Note: the PDK is modified. The flow below ran on IHP SG13G2 with a modified .lib file, in which the cells' delays, pin capacitances and power were randomly rescaled. The results are therefore not those of the original IHP SG13G2. The other PDK files (.lef, .gds, wire RC) are unchanged.

`src/rtl/rr_arb_mux_pkg.sv`:
```
// rr_arb_mux_pkg: shared definitions for the round-robin arbitrated mux.
//   clog2 / ch_width : channel-index width derivation (at least 1 bit)
//   lock_state_e     : packet-lock FSM states (used with RR_ARB_MUX_LOCK_EN)
//   next_ptr         : round-robin pointer advance with wrap at NUM_CH
package rr_arb_mux_pkg;

  function automatic int clog2(input int v);
    int r;
    r = 0;
    while ((1 << r) < v) r++;
    return r;
  endfunction

  // A single-channel index still needs one bit so the port never collapses.
  function automatic int ch_width(input int n);
    return (clog2(n) < 1) ? 1 : clog2(n);
  endfunction

  typedef enum logic {
    IDLE   = 1'b0,
    LOCKED = 1'b1
  } lock_state_e;

  // Channel after g, wrapping to 0 (NUM_CH need not be a power of two).
  function automatic int next_ptr(input int g, input int n);
    return (g == n - 1) ? 0 : g + 1;
  endfunction

endpackage

```
`src/rtl/rr_arb_mux_if.sv`:
```
// rr_arb_mux_if: handshake bundle between the producers, the arbiter and
// the downstream consumer.
//   valid_i/data_i/last_i : per-channel producer side (last_i only when
//                           RR_ARB_MUX_LOCK_EN is defined)
//   ready_o               : per-channel acceptance, at most one bit high
//   valid_o/data_o/chan_o : registered output beat and its source channel
//   ready_i               : downstream ready
// Modports: master = arbiter side, slave = environment side.
interface rr_arb_mux_if import rr_arb_mux_pkg::*; #(
  parameter int DATA_W = 8,
  parameter int NUM_CH = 4
) ();
  localparam int CH_W = ch_width(NUM_CH);

  logic [NUM_CH-1:0]        valid_i;
  logic [NUM_CH*DATA_W-1:0] data_i;
  logic [NUM_CH-1:0]        ready_o;
`ifdef RR_ARB_MUX_LOCK_EN
  logic [NUM_CH-1:0]        last_i;
`endif
  logic                     valid_o;
  logic [DATA_W-1:0]        data_o;
  logic [CH_W-1:0]          chan_o;
  logic                     ready_i;

`ifdef RR_ARB_MUX_LOCK_EN
  modport master (input valid_i, data_i, last_i, ready_i,
                  output ready_o, valid_o, data_o, chan_o);
  modport slave  (output valid_i, data_i, last_i, ready_i,
                  input ready_o, valid_o, data_o, chan_o);
`else
  modport master (input valid_i, data_i, ready_i,
                  output ready_o, valid_o, data_o, chan_o);
  modport slave  (output valid_i, data_i, ready_i,
                  input ready_o, valid_o, data_o, chan_o);
`endif
endinterface

```
`src/rtl/rr_pick.sv`:
```
// rr_pick: combinational round-robin search.
//   req   : request vector, bit k = channel k
//   ptr   : first channel to consider (must be < NUM_CH)
//   grant : first requesting channel at or after ptr, wrapping modulo NUM_CH
//   any   : at least one request present (grant is 0 otherwise)
module rr_pick import rr_arb_mux_pkg::*; #(
  parameter int NUM_CH = 4,
  localparam int CH_W = ch_width(NUM_CH)
) (
  input  logic [NUM_CH-1:0] req,
  input  logic [CH_W-1:0]   ptr,
  output logic [CH_W-1:0]   grant,
  output logic              any
);

  logic [CH_W-1:0] idx;
  int              sum;

  // Walk offsets from farthest to nearest so the closest requester to ptr
  // is the last one written and therefore wins.
  always_comb begin
    grant = '0;
    any   = 1'b0;
    idx   = '0;
    sum   = 0;
    for (int i = NUM_CH - 1; i >= 0; i--) begin
      sum = int'(ptr) + i;
      if (sum >= NUM_CH) sum = sum - NUM_CH;
      idx = CH_W'(sum);
      if (req[idx]) begin
        grant = idx;
        any   = 1'b1;
      end
    end
  end

endmodule

```
`src/rtl/rr_arb_mux.sv`:
```
// rr_arb_mux: NUM_CH x DATA_W round-robin arbitrated mux with a single
// registered output beat.
//   clk_i : clock, rising edge
//   rst_i : asynchronous active-high reset
//   bus   : rr_arb_mux_if.master (per-channel valid/data/ready, optional
//           last_i, output valid/data/chan, downstream ready)
// Optional feature macro: RR_ARB_MUX_LOCK_EN -- once a channel starts a
// multi-beat packet (last_i=0) it keeps the grant until its last_i=1 beat.
module rr_arb_mux import rr_arb_mux_pkg::*; #(
  parameter int DATA_W = 8,
  parameter int NUM_CH = 4
) (
  input  logic           clk_i,
  input  logic           rst_i,
  rr_arb_mux_if.master   bus
);
  localparam int CH_W = ch_width(NUM_CH);

  logic [CH_W-1:0]   ptr_reg;
  logic              valid_reg;
  logic [DATA_W-1:0] data_reg;
  logic [CH_W-1:0]   chan_reg;
`ifdef RR_ARB_MUX_LOCK_EN
  lock_state_e       state_reg;
  logic [CH_W-1:0]   lk_reg;
`endif

  logic [CH_W-1:0]   pick_grant;
  logic              pick_any;
  logic [CH_W-1:0]   g;
  logic              g_valid;
  logic              ld;
  logic              xfer;
  logic [CH_W-1:0]   ptr_next;
  logic [DATA_W-1:0] ch_data [NUM_CH];

  for (genvar gi = 0; gi < NUM_CH; gi++) begin : g_slice
    assign ch_data[gi] = bus.data_i[gi*DATA_W +: DATA_W];
  end

  rr_pick #(.NUM_CH(NUM_CH)) u_pick (
    .req   (bus.valid_i),
    .ptr   (ptr_reg),
    .grant (pick_grant),
    .any   (pick_any)
  );

  always_comb begin
    g       = pick_grant;
    g_valid = pick_any;
`ifdef RR_ARB_MUX_LOCK_EN
    // A locked packet owns the output even while its producer idles.
    if (state_reg == LOCKED) begin
      g       = lk_reg;
      g_valid = bus.valid_i[lk_reg];
    end
`endif
  end

  // The output slot can take a beat when it is empty or being drained now.
  assign ld       = !valid_reg || bus.ready_i;
  // rst_i gating keeps ready_o low for the whole reset pulse.
  assign xfer     = ld && g_valid && !rst_i;
  assign ptr_next = CH_W'(next_ptr(int'(g), NUM_CH));

  for (genvar gi = 0; gi < NUM_CH; gi++) begin : g_ready
    assign bus.ready_o[gi] = xfer && (g == CH_W'(gi));
  end

  assign bus.valid_o = valid_reg;
  assign bus.data_o  = data_reg;
  assign bus.chan_o  = chan_reg;

  always_ff @(posedge clk_i or posedge rst_i) begin
    if (rst_i) begin
      ptr_reg   <= '0;
      valid_reg <= 1'b0;
      data_reg  <= '0;
      chan_reg  <= '0;
`ifdef RR_ARB_MUX_LOCK_EN
      state_reg <= IDLE;
      lk_reg    <= '0;
`endif
    end else begin
      if (xfer) begin
        data_reg  <= ch_data[g];
        chan_reg  <= g;
        valid_reg <= 1'b1;
`ifdef RR_ARB_MUX_LOCK_EN
        if (state_reg == IDLE) begin
          ptr_reg <= ptr_next;
          if (!bus.last_i[g]) begin
            state_reg <= LOCKED;
            lk_reg    <= g;
          end
        end else if (bus.last_i[g]) begin
          // End of packet: resume rotation just after the locked channel.
          state_reg <= IDLE;
          ptr_reg   <= ptr_next;
        end
`else
        ptr_reg <= ptr_next;
`endif
      end else if (bus.ready_i) begin
        valid_reg <= 1'b0;
      end
    end
  end

endmodule

```
`src/flat_wrapper.sv`:
```
// flat-port wrapper written by rule: the top's interface ports become plain ports
module rr_arb_mux_flat import rr_arb_mux_pkg::*;
#(
  parameter int DATA_W = 8,
  parameter int NUM_CH = 4
)
  (clk_i, rst_i, bus_valid_i, bus_data_i, bus_ready_i, bus_ready_o, bus_valid_o, bus_data_o, bus_chan_o);
  rr_arb_mux_if #(.DATA_W(DATA_W), .NUM_CH(NUM_CH)) bus_i ();
  input  logic clk_i;
  input  logic rst_i;
  input wire logic [$bits(bus_i.valid_i)-1:0] bus_valid_i;
  input wire logic [$bits(bus_i.data_i)-1:0] bus_data_i;
  input wire logic [$bits(bus_i.ready_i)-1:0] bus_ready_i;
  output wire logic [$bits(bus_i.ready_o)-1:0] bus_ready_o;
  output wire logic [$bits(bus_i.valid_o)-1:0] bus_valid_o;
  output wire logic [$bits(bus_i.data_o)-1:0] bus_data_o;
  output wire logic [$bits(bus_i.chan_o)-1:0] bus_chan_o;
  assign bus_i.valid_i = bus_valid_i;
  assign bus_i.data_i = bus_data_i;
  assign bus_i.ready_i = bus_ready_i;
  assign bus_ready_o = bus_i.ready_o;
  assign bus_valid_o = bus_i.valid_o;
  assign bus_data_o = bus_i.data_o;
  assign bus_chan_o = bus_i.chan_o;
  rr_arb_mux #(.DATA_W(DATA_W), .NUM_CH(NUM_CH)) u_core (.clk_i(clk_i), .rst_i(rst_i), .bus(bus_i));
endmodule
```
`config.mk`:
```
export PLATFORM = ihp-sg13g2
export DESIGN_NAME = rr_arb_mux_flat
export DESIGN_NICKNAME = d
export VERILOG_FILES = /design/src/rtl/rr_arb_mux_pkg.sv /design/src/rtl/rr_arb_mux_if.sv /design/src/rtl/rr_pick.sv /design/src/rtl/rr_arb_mux.sv /design/src/flat_wrapper.sv
export SDC_FILE = /design/constraint.sdc
export NUM_CORES = 1
export LEC_CHECK = 0
export BUFFER_PORTS_ARGS = -buffer_cell sg13g2_buf_4
export CORE_AREA = 20 20 83 86
export DETAILED_ROUTE_END_ITERATION = 8
export DIE_AREA = 0 0 103 106
export LIB_FILES = /design/modified/sg13g2_stdcell_typ_1p20V_25C.lib
export PLACE_DENSITY = 0.73
export SYNTH_ARGS = -nofsm -noshare
export SYNTH_HDL_FRONTEND = slang
export SYNTH_SLANG_ARGS = --single-unit
```
`constraint.sdc`:
```
create_clock -name clk_i -period 1.5 [get_ports clk_i]
set_clock_uncertainty 0.05 [all_clocks]
set_input_delay 0.15 -clock clk_i [delete_from_list [all_inputs] [get_ports clk_i]]
set_output_delay 0.15 -clock clk_i [all_outputs]
set_load 0.01 [all_outputs]
```
`ihp-sg13g2_excerpts/config.mk`:
```
# Excerpt of ihp-sg13g2/config.mk
# A value set with ?= is a default, which the design's own settings replace.
export DONT_USE_CELLS += \
sg13g2_lgcp_1 \
sg13g2_sighold \
sg13g2_slgcp_1 \
sg13g2_dfrbp_2
export MIN_ROUTING_LAYER    ?= Metal2
export MAX_ROUTING_LAYER    ?= Metal5
```
`ihp-sg13g2_excerpts/tech.lef`:
```
# Excerpt of ihp-sg13g2/lef/sg13g2_tech.lef
LAYER Metal1
  TYPE ROUTING ;
  DIRECTION HORIZONTAL ;
  PITCH 0.42 ;
  WIDTH 0.16 ;
END Metal1
LAYER Metal2
  TYPE ROUTING ;
  DIRECTION VERTICAL ;
  PITCH 0.48 ;
  WIDTH 0.20 ;
END Metal2
LAYER Metal3
  TYPE ROUTING ;
  DIRECTION HORIZONTAL ;
  PITCH 0.42 ;
  WIDTH 0.20 ;
END Metal3
LAYER Metal4
  TYPE ROUTING ;
  DIRECTION VERTICAL ;
  PITCH 0.48 ;
  WIDTH 0.20 ;
END Metal4
LAYER Metal5
  TYPE ROUTING ;
  DIRECTION HORIZONTAL ;
  PITCH 0.42 ;
  WIDTH 0.20 ;
END Metal5
# Excerpt of ihp-sg13g2/lef/sg13g2_stdcell.lef
SITE CoreSite
  CLASS CORE ;
  SIZE 0.48 BY 3.78 ;
END CoreSite
```
`ihp-sg13g2_excerpts/setRC.tcl`:
```
# Excerpt of ihp-sg13g2/setRC.tcl
# kohm/um and pF/um, for estimates until the routed wires are extracted.
set_layer_rc -layer Metal2 -resistance 2.53519E-03 -capacitance 1.69121E-04
set_layer_rc -layer Metal3 -resistance 1.54329E-03 -capacitance 1.82832E-04
set_layer_rc -layer Metal4 -resistance 6.31424E-04 -capacitance 1.66454E-04
set_layer_rc -layer Metal5 -resistance 6.84051E-04 -capacitance 8.57431E-05
set_wire_rc -signal -resistance 2.07259E-03 -capacitance 1.73072E-04
set_wire_rc -clock -resistance 2.48603E-03 -capacitance 1.44812E-04
```
`ihp-sg13g2_excerpts/modified/cells.lib`:
```
/* modified .lib: these are not the original PDK's values */
/* An excerpt, not the whole library; the values are the modified ones that the flow read. It holds,
   for a selection of cell families, the type with the most total area after synthesis (run 1). Some
   cells of the worst setup path after layout (run 1) are included. Some of that path's arcs have
   their delay table, with only the index points near the path's slews and loads. Of an arc's
   conditions, only those that set its delay on the path are kept. Further tables are examples, with
   their first few index points only. Everything else is left out. */
/* /design/modified/sg13g2_stdcell_typ_1p20V_25C.lib (modified) */
library (sg13g2_stdcell_typ_1p20V_25C) {
  delay_model : table_lookup;
  capacitive_load_unit (1,pf);
  leakage_power_unit : "1pW";
  time_unit : "1ns";
  voltage_unit : "1V";
  input_threshold_pct_fall : 50;
  input_threshold_pct_rise : 50;
  nom_voltage : 1.2;
  output_threshold_pct_fall : 50;
  output_threshold_pct_rise : 50;
  slew_lower_threshold_pct_fall : 20;
  slew_lower_threshold_pct_rise : 20;
  slew_upper_threshold_pct_fall : 80;
  slew_upper_threshold_pct_rise : 80;
  power_lut_template (POWER_7x7ds1) {
    variable_1 : input_transition_time;
    variable_2 : total_output_net_capacitance;
  }
  lu_table_template (TIMING_DELAY_7x7ds1) {
    variable_1 : input_net_transition;
    variable_2 : total_output_net_capacitance;
  }
  power_lut_template (passive_POWER_7x1ds1) {
    variable_1 : input_transition_time;
  }
  cell (sg13g2_a221oi_1) {
    area : 14.5152;
    cell_leakage_power : 82.0851;
    pin (Y) {
      direction : "output";
      function : "!((A1*A2)+(B1*B2)+C1)";
      timing () {
        related_pin : "A1";
        timing_sense : negative_unate;
        timing_type : combinational;
        cell_rise (TIMING_DELAY_7x7ds1) {
          index_1 ("0.0186, 0.0966, 0.174");
          index_2 ("0.001, 0.0234, 0.039");
          values ( \
            "0.096111, 0.276615, 0.400429", \
            "0.121623, 0.30402, 0.428142", \
            "0.13933, 0.324678, 0.449063" \
          );
        }
      }
      internal_power () {
        related_pin : "C1";
        rise_power (POWER_7x7ds1) {
          index_1 ("0.0186, 0.0966, 0.174");
          index_2 ("0.001, 0.0234, 0.039");
          values ( \
            "0.0042873, 0.00464676, 0.00464796", \
            "0.00412247, 0.00437183, 0.00441162", \
            "0.00427731, 0.00437753, 0.00434317" \
          );
        }
      }
    }
    pin (A1) {
      direction : "input";
      capacitance : 0.00329287;
    }
    pin (A2) {
      direction : "input";
      capacitance : 0.00333274;
    }
    pin (B1) {
      direction : "input";
      capacitance : 0.00324623;
    }
    pin (B2) {
      direction : "input";
      capacitance : 0.00335285;
    }
    pin (C1) {
      direction : "input";
      capacitance : 0.00317005;
    }
  }
  cell (sg13g2_buf_2) {
    area : 9.072;
    cell_leakage_power : 65.3562;
    pin (X) {
      direction : "output";
      function : "A";
    }
    pin (A) {
      direction : "input";
      capacitance : 0.00311692;
    }
  }
  cell (sg13g2_buf_4) {
    area : 14.5152;
    pin (X) {
      direction : "output";
      function : "A";
      timing () {
        related_pin : "A";
        timing_sense : positive_unate;
        timing_type : combinational;
        cell_rise (TIMING_DELAY_7x7ds1) {
          index_1 ("0.0186, 0.0966, 0.174, 0.3294");
          index_2 ("0.001, 0.0936, 0.156");
          values ( \
            "0.0510211, 0.10546, 0.137156", \
            "0.0810446, 0.136335, 0.167866", \
            "0.10229, 0.15936, 0.19077", \
            "0.133932, 0.194866, 0.22548" \
          );
        }
      }
    }
    pin (A) {
      direction : "input";
      capacitance : 0.00440556;
    }
  }
  cell (sg13g2_dfrbpq_1) {
    area : 48.9888;
    cell_leakage_power : 326.73;
    pin (Q) {
      direction : "output";
      function : "IQ";
      timing () {
        related_pin : "CLK";
        timing_sense : non_unate;
        timing_type : rising_edge;
        cell_fall (TIMING_DELAY_7x7ds1) {
          index_1 ("0.0186, 0.0966");
          index_2 ("0.001, 0.0234, 0.039");
          values ( \
            "0.146571, 0.198662, 0.231544", \
            "0.182299, 0.23451, 0.267523" \
          );
        }
      }
    }
    pin (CLK) {
      direction : "input";
      capacitance : 0.00232653;
      internal_power () {
        rise_power (passive_POWER_7x1ds1) {
          index_1 ("0.0186, 0.0966");
          values ( \
            "0.0125934, 0.012153" \
          );
        }
      }
    }
    pin (D) {
      direction : "input";
      capacitance : 0.00119248;
    }
    pin (RESET_B) {
      direction : "input";
      capacitance : 0.00427279;
    }
    ff (IQ,IQN) {
      clear : "RESET_B'";
      clocked_on : "CLK";
      next_state : "D";
    }
  }
  cell (sg13g2_inv_1) {
    area : 5.4432;
    cell_leakage_power : 38.432;
    pin (Y) {
      direction : "output";
      function : "!(A)";
      timing () {
        related_pin : "A";
        timing_sense : negative_unate;
        timing_type : combinational;
        cell_rise (TIMING_DELAY_7x7ds1) {
          index_1 ("0.0186, 0.0966");
          index_2 ("0.001, 0.0234, 0.039");
          values ( \
            "0.0222099, 0.0916887, 0.138388", \
            "0.0430201, 0.137569, 0.186129" \
          );
        }
      }
    }
    pin (A) {
      direction : "input";
      capacitance : 0.00295347;
    }
  }
  cell (sg13g2_nand2_2) {
    area : 10.8864;
    cell_leakage_power : 65.8439;
    pin (Y) {
      direction : "output";
      function : "!(A*B)";
      timing () {
        related_pin : "A";
        timing_sense : negative_unate;
        timing_type : combinational;
        cell_rise (TIMING_DELAY_7x7ds1) {
          index_1 ("0.0186, 0.0966, 0.174");
          index_2 ("0.001, 0.0468");
          values ( \
            "0.019627, 0.0832254", \
            "0.037413, 0.124178", \
            "0.0460068, 0.156444" \
          );
        }
      }
    }
    pin (A) {
      direction : "input";
      capacitance : 0.00475288;
    }
    pin (B) {
      direction : "input";
      capacitance : 0.00485616;
    }
  }
  cell (sg13g2_nor2_1) {
    area : 7.2576;
    cell_leakage_power : 31.5109;
    pin (Y) {
      direction : "output";
      function : "!(A+B)";
      timing () {
        related_pin : "B";
        timing_sense : negative_unate;
        timing_type : combinational;
        cell_rise (TIMING_DELAY_7x7ds1) {
          index_1 ("0.0966, 0.174");
          index_2 ("0.001, 0.0234");
          values ( \
            "0.0664829, 0.231634", \
            "0.0805686, 0.269552" \
          );
        }
      }
    }
    pin (A) {
      direction : "input";
      capacitance : 0.00264539;
    }
    pin (B) {
      direction : "input";
      capacitance : 0.00253958;
    }
  }
  cell (sg13g2_nor2b_1) {
    area : 9.072;
    pin (Y) {
      direction : "output";
      function : "!(A+!B_N)";
      timing () {
        related_pin : "B_N";
        timing_sense : positive_unate;
        timing_type : combinational;
        cell_fall (TIMING_DELAY_7x7ds1) {
          index_1 ("0.0186, 0.0966");
          index_2 ("0.001, 0.0234, 0.039");
          values ( \
            "0.0671787, 0.128728, 0.168623", \
            "0.105249, 0.168144, 0.208129" \
          );
        }
      }
    }
    pin (A) {
      direction : "input";
      capacitance : 0.00254343;
    }
    pin (B_N) {
      direction : "input";
      capacitance : 0.00197136;
    }
  }
  cell (sg13g2_o21ai_1) {
    area : 9.072;
    cell_leakage_power : 93.7136;
    pin (Y) {
      direction : "output";
      function : "!((A1+A2)*B1)";
      timing () {
        related_pin : "B1";
        timing_sense : negative_unate;
        timing_type : combinational;
        when : "(!A1 * A2)";
        cell_fall (TIMING_DELAY_7x7ds1) {
          index_1 ("0.3294, 0.6408");
          index_2 ("0.001, 0.0234, 0.039");
          values ( \
            "0.0474167, 0.155438, 0.20601", \
            "0.0587094, 0.201981, 0.26628" \
          );
        }
      }
    }
    pin (A1) {
      direction : "input";
      capacitance : 0.00374242;
    }
    pin (A2) {
      direction : "input";
      capacitance : 0.00370807;
    }
    pin (B1) {
      direction : "input";
      capacitance : 0.00356269;
    }
  }
  cell (sg13g2_or4_2) {
    area : 16.3296;
    cell_leakage_power : 76.5383;
    pin (X) {
      direction : "output";
      function : "(A+B+C+D)";
      timing () {
        related_pin : "A";
        timing_sense : positive_unate;
        timing_type : combinational;
        cell_rise (TIMING_DELAY_7x7ds1) {
          index_1 ("0.0186, 0.0966");
          index_2 ("0.001, 0.0468, 0.078");
          values ( \
            "0.0714977, 0.14107, 0.181878", \
            "0.113251, 0.183053, 0.223827" \
          );
        }
      }
      internal_power () {
        related_pin : "D";
        rise_power (POWER_7x7ds1) {
          index_1 ("0.0186, 0.0966");
          index_2 ("0.001, 0.0468");
          values ( \
            "0.0143631, 0.0157487", \
            "0.0141401, 0.0151972" \
          );
        }
      }
    }
    pin (A) {
      direction : "input";
      capacitance : 0.00238817;
    }
    pin (B) {
      direction : "input";
      capacitance : 0.00232047;
    }
    pin (C) {
      direction : "input";
      capacitance : 0.00229106;
    }
    pin (D) {
      direction : "input";
      capacitance : 0.0022116;
    }
  }
  cell (sg13g2_xnor2_1) {
    area : 14.5152;
    cell_leakage_power : 142.18;
    pin (Y) {
      direction : "output";
      function : "!(A^B)";
      timing () {
        related_pin : "A";
        timing_sense : non_unate;
        timing_type : combinational;
        cell_rise (TIMING_DELAY_7x7ds1) {
          index_1 ("0.0186, 0.0966, 0.174");
          index_2 ("0.001, 0.0234, 0.039");
          values ( \
            "0.0375333, 0.128626, 0.190679", \
            "0.0565371, 0.150822, 0.213127", \
            "0.0683426, 0.169993, 0.232836" \
          );
        }
      }
    }
    pin (A) {
      direction : "input";
      capacitance : 0.00657749;
    }
    pin (B) {
      direction : "input";
      capacitance : 0.00595332;
    }
  }
}
```
# results with the modified .lib
Cells and area after synthesis (run 1), for the excerpt's cell types:

Instances and area
* dfrbpq_1: number 13, area of all instances 636.9 um2
* a221oi_1: number 9, area of all instances 130.6 um2
* or4_2: number 8, area of all instances 130.6 um2
* o21ai_1: number 11, area of all instances 99.8 um2
* nor2_1: number 12, area of all instances 87.1 um2
* nand2_2: number 7, area of all instances 76.2 um2
* buf_2: number 3, area of all instances 27.2 um2
* inv_1: number 3, area of all instances 16.3 um2
* xnor2_1: number 1, area of all instances 14.5 um2
* nor2b_1: number 1, area of all instances 9.1 um2
* other types (14): number 36, area of all instances 364.7 um2
* total: number 104, area of all instances 1593.0 um2

Slew, load and delay along the final worst setup path (run 1):

With extracted wires. A load is pins plus wire; the timer also models wire resistance, so a delay can differ from the table's value at that load.

* kind: register -> output
* launch clock arrival: 0.1199 ns

Arc by arc
* dfrbpq_1: timing arc CLK->Q, edge in and out rise->fall, wire delay to the input 0.0000 ns, input slew 0.0534 ns, load 0.0075 pF, cell delay 0.1776 ns
* nor2b_1: timing arc B_N->Y, edge in and out fall->fall, wire delay to the input 0.0000 ns, input slew 0.0304 ns, load 0.0097 pF, cell delay 0.0969 ns
* nor3_1: timing arc B->Y, edge in and out fall->rise, wire delay to the input 0.0001 ns, input slew 0.0483 ns, load 0.0249 pF, cell delay 0.3351 ns
* o21ai_1: timing arc B1->Y, edge in and out rise->fall, wire delay to the input 0.0003 ns, input slew 0.3818 ns, load 0.0204 pF, cell delay 0.1477 ns
* nor2_1: timing arc B->Y, edge in and out fall->rise, wire delay to the input 0.0001 ns, input slew 0.1274 ns, load 0.0075 pF, cell delay 0.1225 ns
* buf_4: timing arc A->X, edge in and out rise->rise, wire delay to the input 0.0001 ns, input slew 0.1064 ns, load 0.0125 pF, cell delay 0.0906 ns

* arrival: 1.0912 ns
* required time: 1.3000 ns
* setup slack: 0.2088 ns

# results with the modified .lib
==> results.tsv, run 1 <==
stage	metric	value	unit
clocking	# clock sinks	13	
sta	WHS	113	ps
power_and_ir_drop	Leakage	66.2	nW
floorplan	Core Region	3770	um^2
logic_synthesis	share of the synthesized area in the top cell type	40.0	%
detailed_routing	DRT iter0 DRCs	76	
job	Max Cap Viol	0	
setup_path	worst-path cell chain	nor2b_1 > nor3_1 > o21ai_1 > nor2_1 > buf_4	
floorplan	Tap Cells	0	
clocking	Worst-Skew Late Latency	120	ps
setup_path	Setup crit end kind	primary output	
clocking	Post-CTS Setup Bufs	0	
logic_synthesis	Top FF cell, synth	dfrbpq_1	
power_and_ir_drop	power per cell area	635	nW/um^2
layout	fin area	2420	um^2
detailed_routing	vias	999	
logic_synthesis	Cell Area, Synth	1590	um^2
grt	pin count of the biggest net entering global routing	9	
detailed_routing	Metal4 wire len	139	um
clocking	root buf cell	buf_2	
sta	setup tns final	0	ps
place	pre-CTS WS	295	ps
logic_synthesis	yosys warns	1	
floorplan	IO Pins	54	
logic_synthesis	post-synthesis cell count	104	
clocking	deepest clock path buffer count	2	
layout	area of the multi-input gates	875	um^2
layout	Layout Nets	207	
place	GPL Wtd Cong	0.527	
grt	initial antenna violation count	0	
grt	first-pass GRT wire length	7.15	mm
run_status	outcome	finished clean	
place	placed cell area	2380	um^2
setup_path	CP max-delay cell	nor3_1	
detailed_routing	total routed wirelength	4.66	mm
floorplan	initial core utilization	42.2	%
clocking	CTS Buf Count	3	
logic_synthesis	Post-Syn Nets	143	
power_and_ir_drop	Max IR drop VDD	3.80	mV
sta	Final Max Slew Viols	0	
setup_path	critical path class	flip-flop to primary output	
detailed_routing	Metal3 WL	1.72	mm
sta	post-route minimum period	1290	ps
grt	gr usage total	6.02	%
sta	Hold Violations, Final	0	
logic_synthesis	Post-synth top cells	13 x dfrbpq_1, 12 x nor2_1, 11 x o21ai_1	
setup_path	CP Launch Type	flip-flop	
grt	number of global-route vias before repair	1069	
logic_synthesis	flops & latches, synth	13	
setup_path	crit path DAT	1090	ps
sta	final setup fails	0	
floorplan	num rows	16	
sta	Worst-Margin Slew	382	ps
layout	fraction of layout cells with a size suffix above 1	46.1	%
logic_synthesis	Synth Area per Inst	15.3	um^2
detailed_routing	Metal2 WL	2.80	mm
layout	max reg flops	8	
layout	Finished Layout Cells	167	
sta	fmax	774	MHz
setup_path	CP peak stage delay	340	ps
clocking	Post-CTS Hold Fix Bufs	0	
layout	n_diodes	0	
clocking	CTS tree	done	
logic_synthesis	post-synthesis sequential area ratio	40.0	%
place	dpl cells	163	
grt	global route overflow	0	
place	IO Port Bufs	53	
layout	Register Area	637	um^2
detailed_routing	# DRC	0	
logic_synthesis	synth top area cells	dfrbpq_1 40%, a221oi_1 8.2%, or4_2 8.2%, o21ai_1 6.3%, a21oi_1 5.7%	
setup_path	Worst EP required	1300	ps
logic_synthesis	top-count cell post-synth	dfrbpq_1	
detailed_routing	Wirelength per Cell	27.9	um
detailed_routing	post-route antenna net violation count	0	
sta	Tcrit/Tclk final	86.1	%
sta	setup repair after global routing missed its margin	no	
sta	final worst slack	209	ps
place	dpl hpwl	4.02	mm
power_and_ir_drop	PnR Total Power	1.54	mW
clocking	CTS resizes	0	
logic_synthesis	Synth cell types	24	
detailed_routing	drt first pass iters	4	
layout	post-layout util	64.1	%
sta	max-fanout violation count	0	
layout	Syn-to-layout area delta	51.8	%
detailed_routing	vias per std cell	5.98	
setup_path	Critical Path Fanout Max	6	
min_path	worst min path class	input port to flip-flop	
clocking	H-tree depth	1	
sta	Max-slew headroom	84.8	%
floorplan	die area	10900	um^2
setup_path	CP top delay family	simple AND/OR/NAND/NOR gates	
floorplan	Die Height	106	um
layout	# fillers	187	
logic_synthesis	leading area contributor after synthesis	dfrbpq_1	
setup_path	WP buf/inv	1	
floorplan	die width	103	um
clocking	clk slew on worst S/H paths	50	ps
==> cell families (layout without fill, tap and decap cells) <==
logic type,Yosys count,count (layout),synth area share (%)
flops,13,13,40.0
compound gates,33,33,22.8
xor+xnor,1,1,0.911
simple gates,48,48,31.2
buf+inv,9,72,5.13
==> worst min-delay path, stage by stage <==
cell,delay [ps]
buf_4,40
nand2_2,20
a221oi_1,40
==> path summary, 6_finish.rpt <==
path / slack, ps / endpoint / from / cells past startpoint
setup / recovery: 210 / bus_ready_o[0] / u_core.bus.valid_o / 5
hold / removal: 110 / u_core.bus.data_o[5] / bus_data_i[5] / 3
setup reg to reg: 280 / u_core.bus.data_o[6] / u_core.ptr_reg[1] / 6
hold reg to reg: 230 / u_core.bus.chan_o[0] / u_core.bus.chan_o[0] / 2
max in group asynchronous: 920 / u_core.bus.data_o[6] / rst_i / 3
min in group asynchronous: 290 / u_core.bus.valid_o / rst_i / 2
==> power by group <==
part / internal, mW / total [mW] / switching [mW]
Combinational: 0.366 / 0.636 / 0.270
Clock: 0.0559 / 0.124 / 0.0679
Sequential: 0.718 / 0.775 / 0.0572
==> layout make-up <==
class / instances / area share (%)
multi-input combinational: 82 / 36.2
inverter: 3 / 0.675
clock buffer: 4 / 1.43
sequential: 13 / 26.3
timing repair buffer: 65 / 35.4
==> per-layer routing <==
| layer | GRT usage [%] | up-vias | share of wire (%) |
|---|---|---|---|
| Metal5 | 0 | - | 0 |
| Metal2 | 17.7 | 455 | 60 |
| Metal4 | 0.184 | 0 | 3.0 |
| Metal3 | 7.77 | 25 | 37 |
| Metal1 | - | 519 | - |
==> layout by cell type, fill, tap and decap left out, drive strengths merged <==
cell type   n
a21o        1
a21oi      12
a221oi      9
buf        69
dfrbpq     13
inv         3
nand2      12
nand2b      3
nor2       13
nor2b       3
nor3        5
nor4        1
o21ai      11
or2         2
or3         1
or4         8
xnor2       1
Power figures use the tool's default switching activity.
==> run 2, diff against run 1 <==
--- a/config.mk
+++ b/config.mk
@@ -9,6 +9,7 @@
 export CORE_AREA = 20 20 83 86
 export DETAILED_ROUTE_END_ITERATION = 8
 export DIE_AREA = 0 0 103 106
+export GPL_TIMING_DRIVEN = 0
 export LIB_FILES = /design/modified/sg13g2_stdcell_typ_1p20V_25C.lib
 export PLACE_DENSITY = 0.73
 export SYNTH_ARGS = -nofsm -noshare
# results with the modified .lib
==> run 2 against run 1 <==
Total power is 3.1% higher; fmax is 9.3% lower; non-clock buffer count is 6 higher; via count is 0.10% lower; core utilization is 2.0 points higher; global-route usage is 0.42 points higher; hold slack worse by 1.1 ps; critical path depth is 3 higher; first-iteration DRC count is 5.3% lower; setup slack worse by 130 ps; critical path type unchanged; critical endpoint is now bus_ready_o[3].
==> results.tsv, run 2 (synthesis results as in run 1) <==
stage	metric	value	unit	change
min_path	Hold Startpoint	bus_data_i[7]		
place	IO Port Bufs	53		unchanged
sta	Max-slew headroom	91.2	%	+6.5 points
clocking	# clock sinks	13		unchanged
power_and_ir_drop	Clk pwr share	8.1	%	about the same
power_and_ir_drop	P_sw	0.410	mW	+4.0%
clocking	clk slew on worst S/H paths	60	ps	about the same
sta	setup repair after global routing missed its margin	no		
power_and_ir_drop	Leakage	61.7	nW	-6.7%
place	GPL Wtd Cong	0.528		+0.15%
setup_path	Critical R2R Launch	u_core.ptr_reg[1]		
sta	final setup fails	0		unchanged
layout	fraction of layout cells with a size suffix above 1	48.0	%	+1.9 points
clocking	root buf cell	buf_2		
floorplan	die width	103	um	unchanged
floorplan	num rows	16		unchanged
detailed_routing	vias per std cell	5.77		-3.6%
min_path	Hold Path Depth	3		unchanged
clocking	Worst-Skew Late Latency	120	ps	about the same
min_path	hold path endpoint	u_core.bus.data_o[7]		
sta	Worst-Margin Slew	220	ps	-162 ps
min_path	worst min path class	input port to flip-flop		
setup_path	CP max-delay cell	dfrbpq_2		
floorplan	Die Height	106	um	unchanged
clocking	CTS tree	done		
setup_path	WP buf/inv	4		+3
floorplan	die area	10900	um^2	unchanged
grt	initial antenna violation count	0		unchanged
sta	post-route minimum period	1420	ps	+132 ps
clocking	CTS Buf Count	3		unchanged
detailed_routing	total routed wirelength	4.92	mm	+5.4%
detailed_routing	post-route antenna net violation count	0		unchanged
floorplan	initial core utilization	42.2	%	unchanged
power_and_ir_drop	Sequential Power Share	49.1	%	-1.4 points
layout	# fillers	193		+3.2%
power_and_ir_drop	Max IR drop VDD	5.42	mV	+42%
sta	setup tns final	0	ps	unchanged
clocking	Post-CTS Setup Bufs	0		unchanged
floorplan	IO Pins	54		unchanged
setup_path	crit path DAT	1220	ps	+130 ps
layout	Register Area	639	um^2	+0.28%
layout	area of the multi-input gates	882	um^2	+0.83%
sta	fmax	703	MHz	-9.3%
detailed_routing	vias	998		-0.10%
grt	first-pass GRT wire length	7.54	mm	+5.4%
setup_path	CP Launch Type	flip-flop		
grt	pin count of the biggest net entering global routing	9		unchanged
sta	Final Max Slew Viols	0		unchanged
setup_path	Reg2Reg Setup Slack	260	ps	-20 ps
floorplan	Core Region	3770	um^2	unchanged
setup_path	worst-path cell chain	nand2b_1 > a21oi_2 > buf_1 > or3_1 > buf_8 > buf_1 > nor3_1 > buf_4		
layout	n_diodes	0		unchanged
sta	WHS	112	ps	-1.13 ps
setup_path	RR Endpoint	u_core.bus.data_o[5]		
setup_path	Setup crit end kind	primary output		
floorplan	Tap Cells	0		unchanged
grt	number of global-route vias before repair	1081		+1.1%
layout	Layout Nets	213		+2.9%
sta	Hold Violations, Final	0		unchanged
power_and_ir_drop	power per cell area	635	nW/um^2	about the same
setup_path	CP top delay family	simple AND/OR/NAND/NOR gates		
sta	Tcrit/Tclk final	94.9	%	+8.8 points
detailed_routing	drt first pass iters	4		unchanged
grt	gr usage total	6.44	%	+0.42 points
layout	most frequent cells in the layout	53 x buf_4, 15 x buf_1, 12 x nor2_1, 12 x dfrbpq_1, 11 x o21ai_1		
power_and_ir_drop	Pint	1.17	mW	+2.8%
setup_path	Critical Path Fanout Max	8		+2
grt	global route overflow	0		unchanged
job	Max Cap Viol	0		unchanged
setup_path	critical path class	flip-flop to primary output		
run_status	outcome	finished clean		
power_and_ir_drop	Sw Share	25.9	%	+0.21 points
place	dpl hpwl	4.17	mm	+3.8%
detailed_routing	# DRC	0		unchanged
layout	max reg flops	8		unchanged
setup_path	Worst EP required	1300	ps	about the same
setup_path	FF-to-FF path depth	8		+2
clocking	deepest clock path buffer count	2		unchanged
power_and_ir_drop	combinational share of power	42.8	%	+1.4 points
sta	max-fanout violation count	0		unchanged
power_and_ir_drop	PnR Total Power	1.58	mW	+3.1%
clocking	H-tree depth	1		unchanged
setup_path	most frequent CP cell	buf_1		
detailed_routing	DRT iter0 DRCs	72		-5.3%
layout	commonest non-fill, non-tap cell in the layout	buf_4		
setup_path	CP peak stage delay	220	ps	-120 ps
detailed_routing	Wirelength per Cell	28.4	um	+1.8%
layout	Syn-to-layout area delta	56.5	%	
==> run 2: tightest hold or removal path: stages <==
cell      delay, ps
buf_4            40
nand2_2          20
a221oi_1         40
==> run 2: timing repair <==
item / 4_1_cts / 5_1_grt
hold buffers: 0 / 0
setup endpoints to repair: 0 / 2
resized for setup: 0 / 2
==> run 2: how the worst max path moves through the flow <==
stage | from | slack (ps) | end | cells after the start
detailed placement | bus_valid_i[2] | 200 | bus_ready_o[2] | 9
global placement | bus_valid_i[2] | 310 | bus_ready_o[2] | 7
CTS | u_core.ptr_reg[1] | 40 | bus_ready_o[1] | 8
finish | u_core.ptr_reg[1] | 80 | bus_ready_o[3] | 8
floorplan | u_core.ptr_reg[1] | 530 | bus_ready_o[1] | 5
global route | u_core.ptr_reg[1] | 20 | bus_ready_o[3] | 8
==> run 2: stage by stage <==
step	std cells	setup WS [ps]	util, %	instance area, um^2
after global placement	157	312	62.6	2360
after floorplan	104	527	-	1590
after CTS	173	38.5	65.8	2480
after detailed placement	169	196	64.9	2450
final	173	77.1	66.1	2490
after global routing	173	22.7	66.1	2490
==> run 2: power groups by stage <==
stage / sequential, mW / combinational [mW] / clock [mW]
CTS: 0.774 / 0.681 / 0.131
floorplan: 0.787 / 0.332 / 0
global route: 0.787 / 0.736 / 0.144
global placement: 0.776 / 0.646 / 0
detailed placement: 0.784 / 0.674 / 0
finish: 0.777 / 0.678 / 0.128
==> run 2: area by class of cell <==
| type | count | share of cell area (%) |
|---|---|---|
| flip-flops and latches | 13 | 25.6 |
| inverters | 3 | 0.655 |
| repair buffers | 65 | 34.4 |
| plain buffers | 6 | 2.62 |
| clock buffers | 4 | 1.38 |
| multi-input cells | 82 | 35.4 |
==> run 2: routing by layer <==
| layer | vias to the layer above | share of wire [%] | global-route usage [%] | wire length, um |
|---|---|---|---|---|
| Metal3 | 8 | 36 | 8.16 | 1790 |
| Metal4 | 0 | 0.90 | 0 | 44 |
| Metal2 | 459 | 63 | 19.4 | 3080 |
| Metal5 | - | 0 | 0 | 0 |
| Metal1 | 531 | - | - | - |
==> run 3, diff against run 2 <==
--- a/config.mk
+++ b/config.mk
@@ -7,6 +7,7 @@
 export LEC_CHECK = 0
 export BUFFER_PORTS_ARGS = -buffer_cell sg13g2_buf_4
 export CORE_AREA = 20 20 83 86
+export CTS_BUF_LIST = sg13g2_buf_4 sg13g2_buf_8 sg13g2_buf_16
 export DETAILED_ROUTE_END_ITERATION = 8
 export DIE_AREA = 0 0 103 106
 export GPL_TIMING_DRIVEN = 0
==> constraint.sdc (replaced) <==
create_clock -name clk_i -period 1.82 [get_ports clk_i]
set_clock_uncertainty 0.05 [all_clocks]
set_input_delay 0.182 -clock clk_i [delete_from_list [all_inputs] [get_ports clk_i]]
set_output_delay 0.182 -clock clk_i [all_outputs]
set_load 0.01 [all_outputs]
# results with the modified .lib
==> run 3 against run 2 <==
Wire length rose by 0.26%; clock power increased by 5%; non-clock buffer count unchanged; flip-flop and latch count did not move; core utilization grew 0.14 points; total power decreased by 16%; setup slack better by 260 ps; highest routed layer unchanged; critical path depth unchanged; hold slack improved by 35 ps; clock-buffer cell count decreased by 1.
==> results.tsv, run 3 (synthesis results as in run 1) <==
stage	metric	value	unit	change
layout	fraction of layout cells with a size suffix above 1	46.8	%	-1.2 points
floorplan	IO Pins	54		unchanged
min_path	worst min path class	input port to flip-flop		
place	dpl cells	169		unchanged
clocking	deepest clock path buffer count	2		unchanged
floorplan	die area	10900	um^2	unchanged
detailed_routing	drt first pass iters	4		unchanged
floorplan	die width	103	um	unchanged
floorplan	Core Region	3770	um^2	unchanged
sta	Hold Violations, Final	0		unchanged
layout	# fillers	193		unchanged
clocking	Post-CTS Setup Bufs	0		unchanged
setup_path	critical path class	flip-flop to primary output		
floorplan	initial core utilization	42.2	%	unchanged
clocking	H-tree depth	1		unchanged
grt	pin count of the biggest net entering global routing	9		unchanged
setup_path	worst-path cell chain	nand2b_1 > a21oi_2 > buf_1 > or3_1 > buf_8 > buf_1 > nor3_1 > buf_4		
setup_path	crit path from	u_core.ptr_reg[1]		
sta	max-fanout violation count	0		unchanged
clocking	CTS Buf Count	3		unchanged
floorplan	num rows	16		unchanged
run_status	outcome	finished clean		
power_and_ir_drop	power per cell area	533	nW/um^2	-16%
setup_path	Reg2Reg Setup Slack	560	ps	+300 ps
layout	n_diodes	0		unchanged
setup_path	CP Launch Type	flip-flop		
detailed_routing	vias per std cell	5.84		+1.3%
setup_path	Setup crit end	bus_ready_o[1]		
clocking	root buf cell	buf_4		
setup_path	Worst EP required	1590	ps	+290 ps
layout	Syn-to-layout area delta	56.8	%	
setup_path	Critical Path Fanout Max	8		unchanged
setup_path	Setup crit end kind	primary output		
setup_path	Critical R2R Launch	u_core.ptr_reg[1]		
layout	commonest non-fill, non-tap cell in the layout	buf_4		
place	IO Port Bufs	53		unchanged
clocking	Post-CTS Hold Fix Bufs	0		unchanged
clocking	CTS tree	done		
sta	WHS	147	ps	+35.4 ps
sta	Tcrit/Tclk final	81.7	%	
sta	final setup fails	0		unchanged
min_path	Hold Path Depth	3		unchanged
setup_path	most frequent CP cell	buf_1		
layout	area of the multi-input gates	875	um^2	-0.82%
sta	fmax	672	MHz	
job	Max Cap Viol	0		unchanged
sta	final worst slack	333	ps	+256 ps
detailed_routing	DRT iter0 DRCs	80		+11%
layout	Layout Nets	213		unchanged
floorplan	Die Height	106	um	unchanged
detailed_routing	Wirelength per Cell	28.5	um	+0.26%
clocking	CTS resizes	0		unchanged
clocking	clk slew on worst S/H paths	40	ps	-20 ps
detailed_routing	# DRC	0		unchanged
sta	Final Max Slew Viols	0		unchanged
layout	Finished Layout Cells	173		unchanged
detailed_routing	total routed wirelength	4.93	mm	+0.26%
setup_path	CP max-delay cell	dfrbpq_1		
sta	Max-slew headroom	91.2	%	about the same
sta	post-route minimum period	1490	ps	
grt	first-pass GRT wire length	7.53	mm	about the same
place	dpl hpwl	4.17	mm	unchanged
detailed_routing	vias	1011		+1.3%
clocking	Worst-Skew Late Latency	120	ps	about the same
layout	Register Area	637	um^2	-0.28%
layout	most frequent cells in the layout	56 x buf_4, 14 x buf_1, 13 x dfrbpq_1, 12 x nor2_1, 11 x o21ai_1		
setup_path	CP peak stage delay	230	ps	about the same
setup_path	FF-to-FF path depth	8		unchanged
sta	setup tns final	0	ps	unchanged
place	pre-CTS WS	452	ps	+256 ps
grt	Metal3 usage	8.20	%	+0.033 points
grt	gr usage total	6.44	%	unchanged
clocking	# clock sinks	13		unchanged
setup_path	crit path DAT	1260	ps	+40 ps
power_and_ir_drop	Leakage	61.3	nW	-0.76%
sta	setup repair after global routing missed its margin	no		
power_and_ir_drop	Max IR drop VDD	3.78	mV	-30%
setup_path	RR Endpoint	u_core.bus.data_o[3]		
place	GPL Wtd Cong	0.528		unchanged
grt	GRT Max-Usage Layer	Metal2		
sta	Worst-Margin Slew	220	ps	+0.0153 ps
grt	GRT Metal2 Usage	19.3	%	-0.046 points
floorplan	Tap Cells	0		unchanged
grt	number of global-route vias before repair	1085		+0.37%
detailed_routing	post-route antenna net violation count	0		unchanged
layout	max reg flops	8		unchanged
grt	grt Metal4 use	0	%	unchanged
grt	initial antenna violation count	0		unchanged
power_and_ir_drop	PnR Total Power	1.33	mW	-16%
grt	global route overflow	0		unchanged
-- run 3: area by class of cell --
cell class,instances,area share [%]
clock buffers,3,1.74
repair buffers,65,34.3
flip-flops and latches,13,25.5
clock inverters,1,0.218
multi-input cells,82,35.0
plain buffers,6,2.61
inverters,3,0.654
-- run 3: stage by stage --
step	cell area [um^2]	util, %
after floorplan	1590	-
after global routing	2500	66.2
after global placement	2360	62.6
after CTS	2500	66.2
after detailed placement	2450	64.9
final	2500	66.2
-- run 3: worst min path at each step --
| stage | start | slack [ps] | to |
|---|---|---|---|
| detailed placement | u_core.bus.chan_o[0] | 210 | u_core.bus.chan_o[0] |
| global placement | u_core.bus.chan_o[0] | 200 | u_core.bus.chan_o[0] |
| finish | bus_data_i[7] | 150 | u_core.bus.data_o[7] |
| floorplan | u_core.bus.chan_o[0] | 210 | u_core.bus.chan_o[0] |
| global route | bus_data_i[6] | 150 | u_core.bus.data_o[6] |
| CTS | bus_data_i[4] | 150 | u_core.bus.data_o[4] |
-- run 3: report_power, final --
part	total, mW	switching [mW]	internal, mW
clock	0.135	0.0618	0.0733
sequential	0.641	0.0466	0.594
combinational	0.557	0.231	0.326
-- run 3: worst max-delay path, delay by kind of cell (launching register included) --
kind	cells	cell delay [ps]
buffers and inverters	4	400
DFF	1	230
AOI/OAI and AO/OA	1	70
and+or+nand+nor	3	440
-- run 3: layer usage --
| layer | up-vias | wire [um] |
|---|---|---|
| Metal2 | 469 | 3070 |
| Metal1 | 532 | - |
| Metal3 | 10 | 1810 |
| Metal4 | 0 | 48 |
| Metal5 | - | 0 |
